File: src/rtl/multi_cycle_chunk_adder_if.sv
// multi_cycle_chunk_adder_if: operand/result handshake bundle for multi_cycle_chunk_adder.
// The sub signal exists only when MCCA_SUB_EN is defined.
interface multi_cycle_chunk_adder_if #(
    parameter int WIDTH = 32
);
    logic             start;
    logic             ready;
    logic [WIDTH-1:0] a;
    logic [WIDTH-1:0] b;
    logic             cin;
    logic             res_ready;
    logic             valid;
    logic [WIDTH-1:0] sum;
    logic             cout;
    logic             ovf;
`ifdef MCCA_SUB_EN
    logic             sub;
    modport master(output start, a, b, cin, sub, res_ready, input ready, valid, sum, cout, ovf);
    modport slave(input start, a, b, cin, sub, res_ready, output ready, valid, sum, cout, ovf);
`else
    modport master(output start, a, b, cin, res_ready, input ready, valid, sum, cout, ovf);
    modport slave(input start, a, b, cin, res_ready, output ready, valid, sum, cout, ovf);
`endif
endinterface

File: src/rtl/multi_cycle_chunk_adder.sv
// multi_cycle_chunk_adder: WIDTH-bit A+B+cin computed CHUNK_WIDTH bits per clock via a registered carry.
// Defining MCCA_SUB_EN adds the sub input, turning the operation into A-B-cin (borrow-in).
module multi_cycle_chunk_adder #(
    parameter int WIDTH       = 32,
    parameter int CHUNK_WIDTH = 8
) (
    input logic                   clk,
    input logic                   rst,
    multi_cycle_chunk_adder_if.slave bus
);
    localparam int NUM_CHUNKS = WIDTH / CHUNK_WIDTH;
    localparam int KW         = NUM_CHUNKS > 1 ? $clog2(NUM_CHUNKS) : 1;

    if (CHUNK_WIDTH < 1 || WIDTH % CHUNK_WIDTH != 0) begin : g_bad_chunk
        $error("CHUNK_WIDTH must divide WIDTH exactly");
    end

    typedef enum logic [1:0] {IDLE, BUSY, DONE} state_t;

    state_t                 state, state_n;
    logic [WIDTH-1:0]       a_r, b_r, acc, acc_n, sum_r;
    logic [CHUNK_WIDTH-1:0] a_k, b_k, s;
    logic [KW-1:0]          k;
    logic                   carry, c, cout_r, ovf_r, last, accept;

    assign accept = state == IDLE && bus.start;
    assign last   = k == KW'(NUM_CHUNKS - 1);

    always_comb begin
        a_k     = a_r[k*CHUNK_WIDTH +: CHUNK_WIDTH];
        b_k     = b_r[k*CHUNK_WIDTH +: CHUNK_WIDTH];
        {c, s}  = {1'b0, a_k} + {1'b0, b_k} + {{CHUNK_WIDTH{1'b0}}, carry};
        acc_n   = acc;
        acc_n[k*CHUNK_WIDTH +: CHUNK_WIDTH] = s;
    end

    always_comb begin
        state_n = state;
        state_n = state == IDLE ? (bus.start ? BUSY : IDLE)
                : state == BUSY ? (last ? DONE : BUSY)
                : (bus.res_ready ? IDLE : DONE);
    end

    always_ff @(posedge clk) begin
        if (rst) state <= IDLE;
        else     state <= state_n;
    end

    // acc collects the result chunk by chunk; sum_r only updates on the final chunk so
    // the visible result stays at the previous value for the whole operation.
    always_ff @(posedge clk) begin
        if (rst) begin
            a_r    <= '0;
            b_r    <= '0;
            acc    <= '0;
            sum_r  <= '0;
            carry  <= 1'b0;
            cout_r <= 1'b0;
            ovf_r  <= 1'b0;
            k      <= '0;
        end else if (accept) begin
            a_r   <= bus.a;
`ifdef MCCA_SUB_EN
            b_r   <= bus.sub ? ~bus.b : bus.b;
            carry <= bus.cin ^ bus.sub;
`else
            b_r   <= bus.b;
            carry <= bus.cin;
`endif
            k     <= '0;
        end else if (state == BUSY) begin
            acc   <= acc_n;
            carry <= c;
            k     <= k + KW'(1);
            if (last) begin
                sum_r  <= acc_n;
                cout_r <= c;
                ovf_r  <= c ^ a_k[CHUNK_WIDTH-1] ^ b_k[CHUNK_WIDTH-1] ^ s[CHUNK_WIDTH-1];
            end
        end
    end

    assign bus.ready = state == IDLE;
    assign bus.valid = state == DONE;
    assign bus.sum   = sum_r;
    assign bus.cout  = cout_r;
    assign bus.ovf   = ovf_r;
endmodule
File: src/flat_wrapper.sv
// flat-port wrapper written by rule: the top's interface ports become plain ports
module multi_cycle_chunk_adder_flat 
#(
    parameter int WIDTH       = 32,
    parameter int CHUNK_WIDTH = 8
)
  (clk, rst, bus_start, bus_a, bus_b, bus_cin, bus_res_ready, bus_ready, bus_valid, bus_sum, bus_cout, bus_ovf);
  multi_cycle_chunk_adder_if #(.WIDTH(WIDTH)) bus_i ();
  input logic clk;
  input logic rst;
  input wire logic [$bits(bus_i.start)-1:0] bus_start;
  input wire logic [$bits(bus_i.a)-1:0] bus_a;
  input wire logic [$bits(bus_i.b)-1:0] bus_b;
  input wire logic [$bits(bus_i.cin)-1:0] bus_cin;
  input wire logic [$bits(bus_i.res_ready)-1:0] bus_res_ready;
  output wire logic [$bits(bus_i.ready)-1:0] bus_ready;
  output wire logic [$bits(bus_i.valid)-1:0] bus_valid;
  output wire logic [$bits(bus_i.sum)-1:0] bus_sum;
  output wire logic [$bits(bus_i.cout)-1:0] bus_cout;
  output wire logic [$bits(bus_i.ovf)-1:0] bus_ovf;
  assign bus_i.start = bus_start;
  assign bus_i.a = bus_a;
  assign bus_i.b = bus_b;
  assign bus_i.cin = bus_cin;
  assign bus_i.res_ready = bus_res_ready;
  assign bus_ready = bus_i.ready;
  assign bus_valid = bus_i.valid;
  assign bus_sum = bus_i.sum;
  assign bus_cout = bus_i.cout;
  assign bus_ovf = bus_i.ovf;
  multi_cycle_chunk_adder #(.WIDTH(WIDTH), .CHUNK_WIDTH(CHUNK_WIDTH)) u_core (.clk(clk), .rst(rst), .bus(bus_i));
endmodule
File: config.mk
export PLATFORM = ihp-sg13g2
export DESIGN_NAME = multi_cycle_chunk_adder_flat
export DESIGN_NICKNAME = d
export VERILOG_FILES = /design/src/rtl/multi_cycle_chunk_adder_if.sv /design/src/rtl/multi_cycle_chunk_adder.sv /design/src/flat_wrapper.sv
export SDC_FILE = /design/constraint.sdc
export NUM_CORES = 1
export LEC_CHECK = 0
export ABC_AREA = 0
export BUFFER_PORTS_ARGS = -buffer_cell sg13g2_buf_2
export CORE_ASPECT_RATIO = 1.2
export CORE_UTILIZATION = 30
export CTS_CLUSTER_DIAMETER = 40
export DETAILED_ROUTE_END_ITERATION = 8
export SYNTH_ARGS = -nofsm -noshare
export SYNTH_HDL_FRONTEND = slang
export SYNTH_SLANG_ARGS = --single-unit
File: constraint.sdc
create_clock -name clk -period 2.01 [get_ports clk]
set_input_delay 0.402 -clock clk [delete_from_list [all_inputs] [get_ports clk]]
set_output_delay 0.402 -clock clk [all_outputs]
set_load 0.005 [all_outputs]
==> results.sh, run 1 <==
export IMPL_cts_sinks=127
export IMPL_htreeDepth=5
export IMPL_antenna_found_initial=0
export IMPL_dieWidth_um=211
export IMPL_ys_seq_elements=127
export IMPL_wl_metal4_um=384
export IMPL_startpoint_type="register"
export IMPL_final_nets=1012
export IMPL_design_area_um2=14500
export IMPL_synth_cells=645
export IMPL_dpl_cell_area_um2=13000
export IMPL_routed_via_density=5.34
export IMPL_final_cell_count_no_fill=942
export IMPL_routedWlPerCell_um=25.1
export IMPL_cpMostUsedCell="a21oi_1"
export IMPL_yosys_warnings=1
export IMPL_taps=0
export IMPL_synth_distinct_cells=29
export IMPL_rows=55
export IMPL_r2r_start="u_core.k[0]"
export IMPL_holdWs_ns=0.205
export IMPL_grt_pass1_vias=5423
export IMPL_grt_util_all_layers_pct=6.21
export IMPL_register_area_um2=6220
export IMPL_slowest_delay_ns=0.31
export IMPL_hold_violations=0
export IMPL_insertedDiodeCount=0
export IMPL_cts_tree="done"
export IMPL_cp_max_fo=8
export IMPL_post_cts_setup_buffers=0
export IMPL_path_buf_inv=2
export IMPL_reg2reg_slack_ns=0.20
export IMPL_path_delay_family="compound AO/OA/AOI/OAI gates"
export IMPL_routed_wl_um=23600
export IMPL_cts_root_buf="buf_8"
export IMPL_place_inst=892
export IMPL_final_setup_tns_ns=0
export IMPL_ir_worst_vdd_uv=6130
export IMPL_ios=105
export IMPL_endpoint_kind="register"
export IMPL_fmax_ghz=0.551
export IMPL_drc=0
export IMPL_reg2reg_to="u_core.acc[7]"
export IMPL_syn_area_per_cell_um2=17.3
export IMPL_status="finished, violations left"
export IMPL_drt_iter0_drc=159
export IMPL_die_h_um=246
export IMPL_core_area_um2=36400
export IMPL_clk_latency_ns=0.37
export IMPL_wl_metal2_um=12800
export IMPL_min_from="bus_b[26]"
export IMPL_cts_clk_slew_worst_paths_ns=0.02
export IMPL_path_cells="buf_8 > buf_4 > mux4_1 > o21ai_1 > a21oi_1 > and3_1 > a21oi_2 > xnor2_1 > a21oi_1"
export IMPL_powerDensity_nw_per_um2=502
export IMPL_synth_top_area_share_pct=55.9
export IMPL_fillers=2286
export IMPL_io_buffers=104
export IMPL_postCtsHoldBufs=0
export IMPL_design_die_area_um2=51900
export IMPL_cp_arrival_ns=2.05
export IMPL_place_gp_congestion=0.514
export IMPL_floorplan_initialDensity_pct=30.6
export IMPL_slew_violations=0
export IMPL_post_cts_resized=0
export IMPL_wl_metal3_um=10400
export IMPL_whs_path_depth=3
export IMPL_cap_violations=0
export IMPL_drv_fanout=1
export IMPL_multiInputGateArea_um2=4410
export IMPL_fin_crit_sh_pct=90.3
export IMPL_ys_top_cells_by_area="dfrbpq_1 56%, nand2_1 14%, a21oi_1 9.7%"
export IMPL_fin_worst_skew_ns=0.00458
export IMPL_numCtsBuffers=49
export IMPL_dp_hpwl_um=18700
export IMPL_seq_area_frac_synth_pct=55.9
export IMPL_min_to="u_core.b_r[26]"
export IMPL_min_path_type="primary input to register"
export IMPL_final_common_cell="nand2_1"
export IMPL_overflow=0
export IMPL_synth_largest_area_cell="dfrbpq_1"
export IMPL_setup_viol=0
export IMPL_fin_crit_ns=1.81
export IMPL_final_layout_size_suffix_gt1_share_pct=16.9
export IMPL_areaGrowthSynthToFinish_pct=30.6
export IMPL_netlist_area_um2=11100
export IMPL_final_cell_mix="218 x nand2_1, 127 x dfrbpq_1, 127 x tiehi"
export IMPL_required_ns=2.24
export IMPL_cellLeakagePower_nw=1440
export IMPL_ant_nets=0
export IMPL_critPathSlowestCell="mux4_1"
export IMPL_violations="fanout limit"
export IMPL_first_pass_iters=4
export IMPL_rsz0062_at_grt="false"
export IMPL_tightestPinTransition_ns=0.489
export IMPL_grt_max_degree=17
export IMPL_critPathKind="register to register"
export IMPL_slew_headroom_pct=80.5
export IMPL_via_count=5034
export IMPL_reg2reg_depth=9
export IMPL_grt_pass1_wl_um=36400
export IMPL_clk_path_buf_depth=3
[synth_stat cells]
cell type / n
tiehi: 1
nor2_1: 22
xor2_1: 4
nand2b_1: 6
a221oi_1: 3
nand3b_1: 3
a21oi_2: 2
buf_8: 2
and2_1: 6
dfrbpq_1: 127
buf_2: 1
nand2_1: 218
a21o_1: 1
o21ai_1: 17
nor3_1: 14
nor2b_1: 2
buf_16: 2
nand3_1: 2
or2_1: 3
a21oi_1: 119
mux2_1: 3
xnor2_1: 12
or4_1: 1
mux4_1: 16
inv_2: 1
a22oi_1: 2
and3_1: 6
inv_1: 5
buf_1: 44
[sequential cells by signal, summed over array words and instances, names as in the netlist]
| name | flops |
|---|---|
| u_core.carry | 1 |
| u_core.bus.cout | 1 |
| u_core.acc | 24 |
| u_core.b_r | 32 |
| u_core.k | 2 |
| u_core.bus.ovf | 1 |
| u_core.a_r | 32 |
| u_core.bus.sum | 32 |
| u_core.state | 2 |
[power breakdown]
group	internal, mW	total, mW	switching, mW
registers	3.54	3.58	0.0401
clock network	2.36	3.30	0.946
logic	0.169	0.409	0.239
[per-stage QoR]
stage | worst slack [ns] | utilization (%) | total power [mW]
after floorplan | 0.487 | - | 3.87
after global placement | 0.275 | 35.8 | 4.01
after detailed placement | 0.209 | 35.8 | 4.01
after CTS | 0.208 | 39.9 | 7.34
after global routing | 0.0638 | 39.9 | 7.52
final | 0.195 | 39.9 | 7.29
[worst min-delay path: stages]
cell and delay, ns:
buf_2 0.06, nand2_1 0.03, a21oi_1 0.05
[per-layer routing]
| layer | track usage [%] | up-vias | part of all wire (%) |
|---|---|---|---|
| Metal1 | - | 2757 | - |
| Metal3 | 9.76 | 57 | 44 |
| Metal4 | 0 | 0 | 1.6 |
| Metal5 | 0 | - | 0 |
| Metal2 | 15.7 | 2220 | 54 |
[cell type report]
type	instances	area share (%)
timing repair buffer	170	9.96
clock inverter	1	0.0374
tie	127	6.34
multi-input combinational	462	30.3
sequential	127	42.8
clock buffer	49	10.3
inverter	6	0.237
[cell families after synthesis]
kind of cell | Yosys count | share of synthesized area (%)
AOI/OAI and AO/OA | 144 | 12.0
muxes | 19 | 5.96
DFF | 127 | 55.9
other | 1 | 0.0652
and+or+nand+nor | 283 | 19.5
xor gates and xnor gates | 16 | 2.09
buffers and inverters | 55 | 4.50
[worst max-delay path by stage]
stage                     depth (start not counted)         from  slack [ns]                 end
after CTS                                         8  u_core.k[0]        0.21       u_core.acc[7]
after floorplan                                   8  u_core.k[1]        0.49  u_core.bus.sum[30]
after global routing                              8  u_core.k[0]        0.06       u_core.acc[7]
after global placement                            8  u_core.k[0]        0.28  u_core.bus.sum[31]
after detailed placement                          8  u_core.k[0]        0.21       u_core.acc[7]
final                                             9  u_core.k[0]        0.20       u_core.acc[7]
(Power assumes the default switching activity.)
==> inputs of run 2 (changes only) <==
ABC_AREA = 1   (was 0)
CTS_CLUSTER_DIAMETER = 150   (was 40)
==> run 2 against run 1 <==
Compared with the run above:
- the flow still finishes with violations (fanout limit)
- synthesized area rose by 3.4%
- routed wire length is 5.1% higher
- first-iteration DRC count grew 55%
- critical path type unchanged
- critical endpoint is now u_core.acc[23]
- largest power group unchanged
==> results.sh, run 2 <==
export IMPL_status="finished, violations left"
export IMPL_violations="fanout limit"
export IMPL_p_sw_mw=1.32
export IMPL_path_cells="buf_4 > buf_1 > nand2_1 > nand3_1 > nand2_1 > nand2_1 > nand2_2 > nor2b_2 > nor2b_2 > nand2_2 > nand3_1 > nand2_2 > nand2_2 > nand2_2 > nand2_2 > nand2_2 > nand2_2 > nand3_1 > nand3_1 > nand2_2 > a21oi_2"
export IMPL_synth_distinct_cells=29
export IMPL_cp_max_fo=7
export IMPL_path_buf_inv=2
export IMPL_fin_worst_skew_ns=0.00483
export IMPL_final_setup_tns_ns=0
export IMPL_final_util_pct=40.0
export IMPL_dp_hpwl_um=19800
export IMPL_insertedDiodeCount=0
export IMPL_cp_arrival_ns=2.10
export IMPL_place_gp_congestion=0.522
export IMPL_slew_headroom_pct=84.5
export IMPL_postCtsHoldBufs=0
export IMPL_rsz0062_at_grt="false"
export IMPL_ys_top_cells_by_area="dfrbpq_1 54%, a21oi_1 10%, o21ai_1 7.6%"
export IMPL_final_nets=1126
export IMPL_cpMostUsedCell="nand2_2"
export IMPL_powerDensity_nw_per_um2=495
export IMPL_routed_via_density=5.24
export IMPL_grt_util_all_layers_pct=6.30
export IMPL_ios=105
export IMPL_p_clk_share_pct=43.9
export IMPL_cts_root_buf="buf_8"
export IMPL_critPathSlowestCell="dfrbpq_2"
export IMPL_seq_area_frac_synth_pct=54.0
export IMPL_seqPwrFrac_pct=48.8
export IMPL_final_cell_mix="133 x a21oi_1, 127 x tiehi, 126 x dfrbpq_1"
export IMPL_grt_pass1_vias=5883
export IMPL_ys_seq_elements=127
export IMPL_die_h_um=250
export IMPL_cellInternalPower_mw=6.15
export IMPL_cts_tree="done"
export IMPL_critPathKind="register to register"
export IMPL_fin_crit_sh_pct=92.5
export IMPL_ir_worst_vdd_uv=8860
export IMPL_io_buffers=104
export IMPL_fmax_ghz=0.538
export IMPL_rows=56
export IMPL_setup_slack_ns=0.151
export IMPL_yosys_top_cells_count="133 x a21oi_1, 127 x dfrbpq_1, 97 x o21ai_1"
export IMPL_yosys_warnings=1
export IMPL_slew_violations=0
export IMPL_via_count=5537
export IMPL_tightestPinTransition_ns=0.388
export IMPL_pre_cts_ws_ns=0.00799
export IMPL_drv_fanout=1
export IMPL_path_delay_family="simple AND/OR/NAND/NOR gates"
export IMPL_synth_cells=737
export IMPL_cts_clk_slew_worst_paths_ns=0.02
export IMPL_final_cell_count_no_fill=1056
export IMPL_routedWlPerCell_um=23.5
export IMPL_grt_pass1_wl_um=38000
export IMPL_drt_iter0_drc=246
export IMPL_synth_top_area_share_pct=54.0
export IMPL_cellLeakagePower_nw=1490
export IMPL_setup_viol=0
export IMPL_ant_nets=0
export IMPL_first_pass_iters=4
export IMPL_areaGrowthSynthToFinish_pct=31.2
export IMPL_cap_violations=0
export IMPL_design_die_area_um2=53400
export IMPL_netlist_area_um2=11500
export IMPL_required_ns=2.26
export IMPL_clk_latency_ns=0.37
export IMPL_endpoint_kind="register"
export IMPL_overflow=0
export IMPL_final_common_cell="a21oi_1"
export IMPL_hold_violations=0
export IMPL_syn_area_per_cell_um2=15.6
export IMPL_core_area_um2=37800
export IMPL_taps=0
export IMPL_place_inst=1000
export IMPL_yosysMostFrequentCell="a21oi_1"
export IMPL_final_layout_size_suffix_gt1_share_pct=19.7
export IMPL_pwr_share_comb_pct=7.3
export IMPL_fin_crit_ns=1.86
export IMPL_startpoint_type="register"
export IMPL_slowest_delay_ns=0.23
export IMPL_antenna_found_initial=0
export IMPL_routed_wl_um=24800
export IMPL_floorplan_initialDensity_pct=30.5
export IMPL_clk_path_buf_depth=3
export IMPL_htreeDepth=5
export IMPL_dieWidth_um=214
export IMPL_cts_sinks=127
export IMPL_numCtsBuffers=49
export IMPL_grt_max_degree=17
export IMPL_drc=0
export IMPL_swShare_pct=17.7
export IMPL_synth_ff_type="dfrbpq_1"
export IMPL_synth_largest_area_cell="dfrbpq_1"
export IMPL_min_path_type="primary input to register"
run 2: changes by cell type in the layout (fill, tap and decap cells not counted), sizes merged, moves of 6 or more:
cell | before | now
nand2 | 218 | 103
inv | 7 | 93
o21ai | 17 | 97
buf | 219 | 246
a22oi | 2 | 24
a21oi | 121 | 140
nand3 | 2 | 19
mux4 | 16 | 0
nand2b | 6 | 22
nor3 | 14 | 1
xnor2 | 12 | 4
and3 | 6 | 0
nor2 | 22 | 16
run 2: area by class of cell:
cell class	instances	area [um^2]
inverters	92	517
flip-flops and latches	127	6220
clock buffers	49	1500
multi-input cells	463	4260
clock inverters	1	5.44
repair buffers	197	1680
fillers	2434	22700
tie cells	127	922
run 2: power groups by stage:
stage          combinational [mW]  sequential (mW)  clock (mW)
2_1_floorplan               0.361             3.65           0
3_3_place_gp                0.522             3.67           0
3_5_place_dp                0.528             3.67           0
4_1_cts                     0.534             3.65        3.32
5_1_grt                     0.613             3.66        3.44
6_report                    0.543             3.65        3.28
run 2: timing repair:
action	in CTS	in global routing
pin swaps	0	3
setup buffers	1	5
hold endpoints to repair	0	0
resized for setup	0	7
endpoints found under the setup margin	1	27
run 2: stage by stage:
step	hold WS [ns]	total power, mW	cell area [um^2]
2_1_floorplan	0.266	4.01	12400
5_1_grt	0.196	7.71	15100
3_5_place_dp	0.280	4.20	13500
3_3_place_gp	0.277	4.19	13500
6_report	0.206	7.47	15100
4_1_cts	0.201	7.50	15000
run 2: routing by layer:
metal | routed length [um] | track usage, % | vias to the layer above | share of wire (%)
Metal5 | 0 | 0 | - | 0
Metal4 | 378 | 0.0739 | 0 | 1.5
Metal3 | 11100 | 10.3 | 70 | 45
Metal2 | 13400 | 15.3 | 2420 | 54
Metal1 | - | - | 3047 | -
run 2: kinds of logic after synthesis:
kind of cell    count (synthesis)  synth area share [%]
compound gates                267                  21.9
simple gates                  185                  13.6
buf+inv                       146                  8.97
flops                         127                  54.0
xor+xnor                       11                  1.39
other cells                     1                0.0630
run 2: worst paths after layout:
check	depth (start not counted)	to	slack [ns]	start
setup / recovery	21	u_core.acc[23]	0.15	u_core.k[0]
hold / removal	2	u_core.bus.ovf	0.21	rst
setup reg to reg	21	u_core.acc[23]	0.15	u_core.k[0]
hold reg to reg	2	u_core.b_r[30]	0.28	u_core.b_r[30]
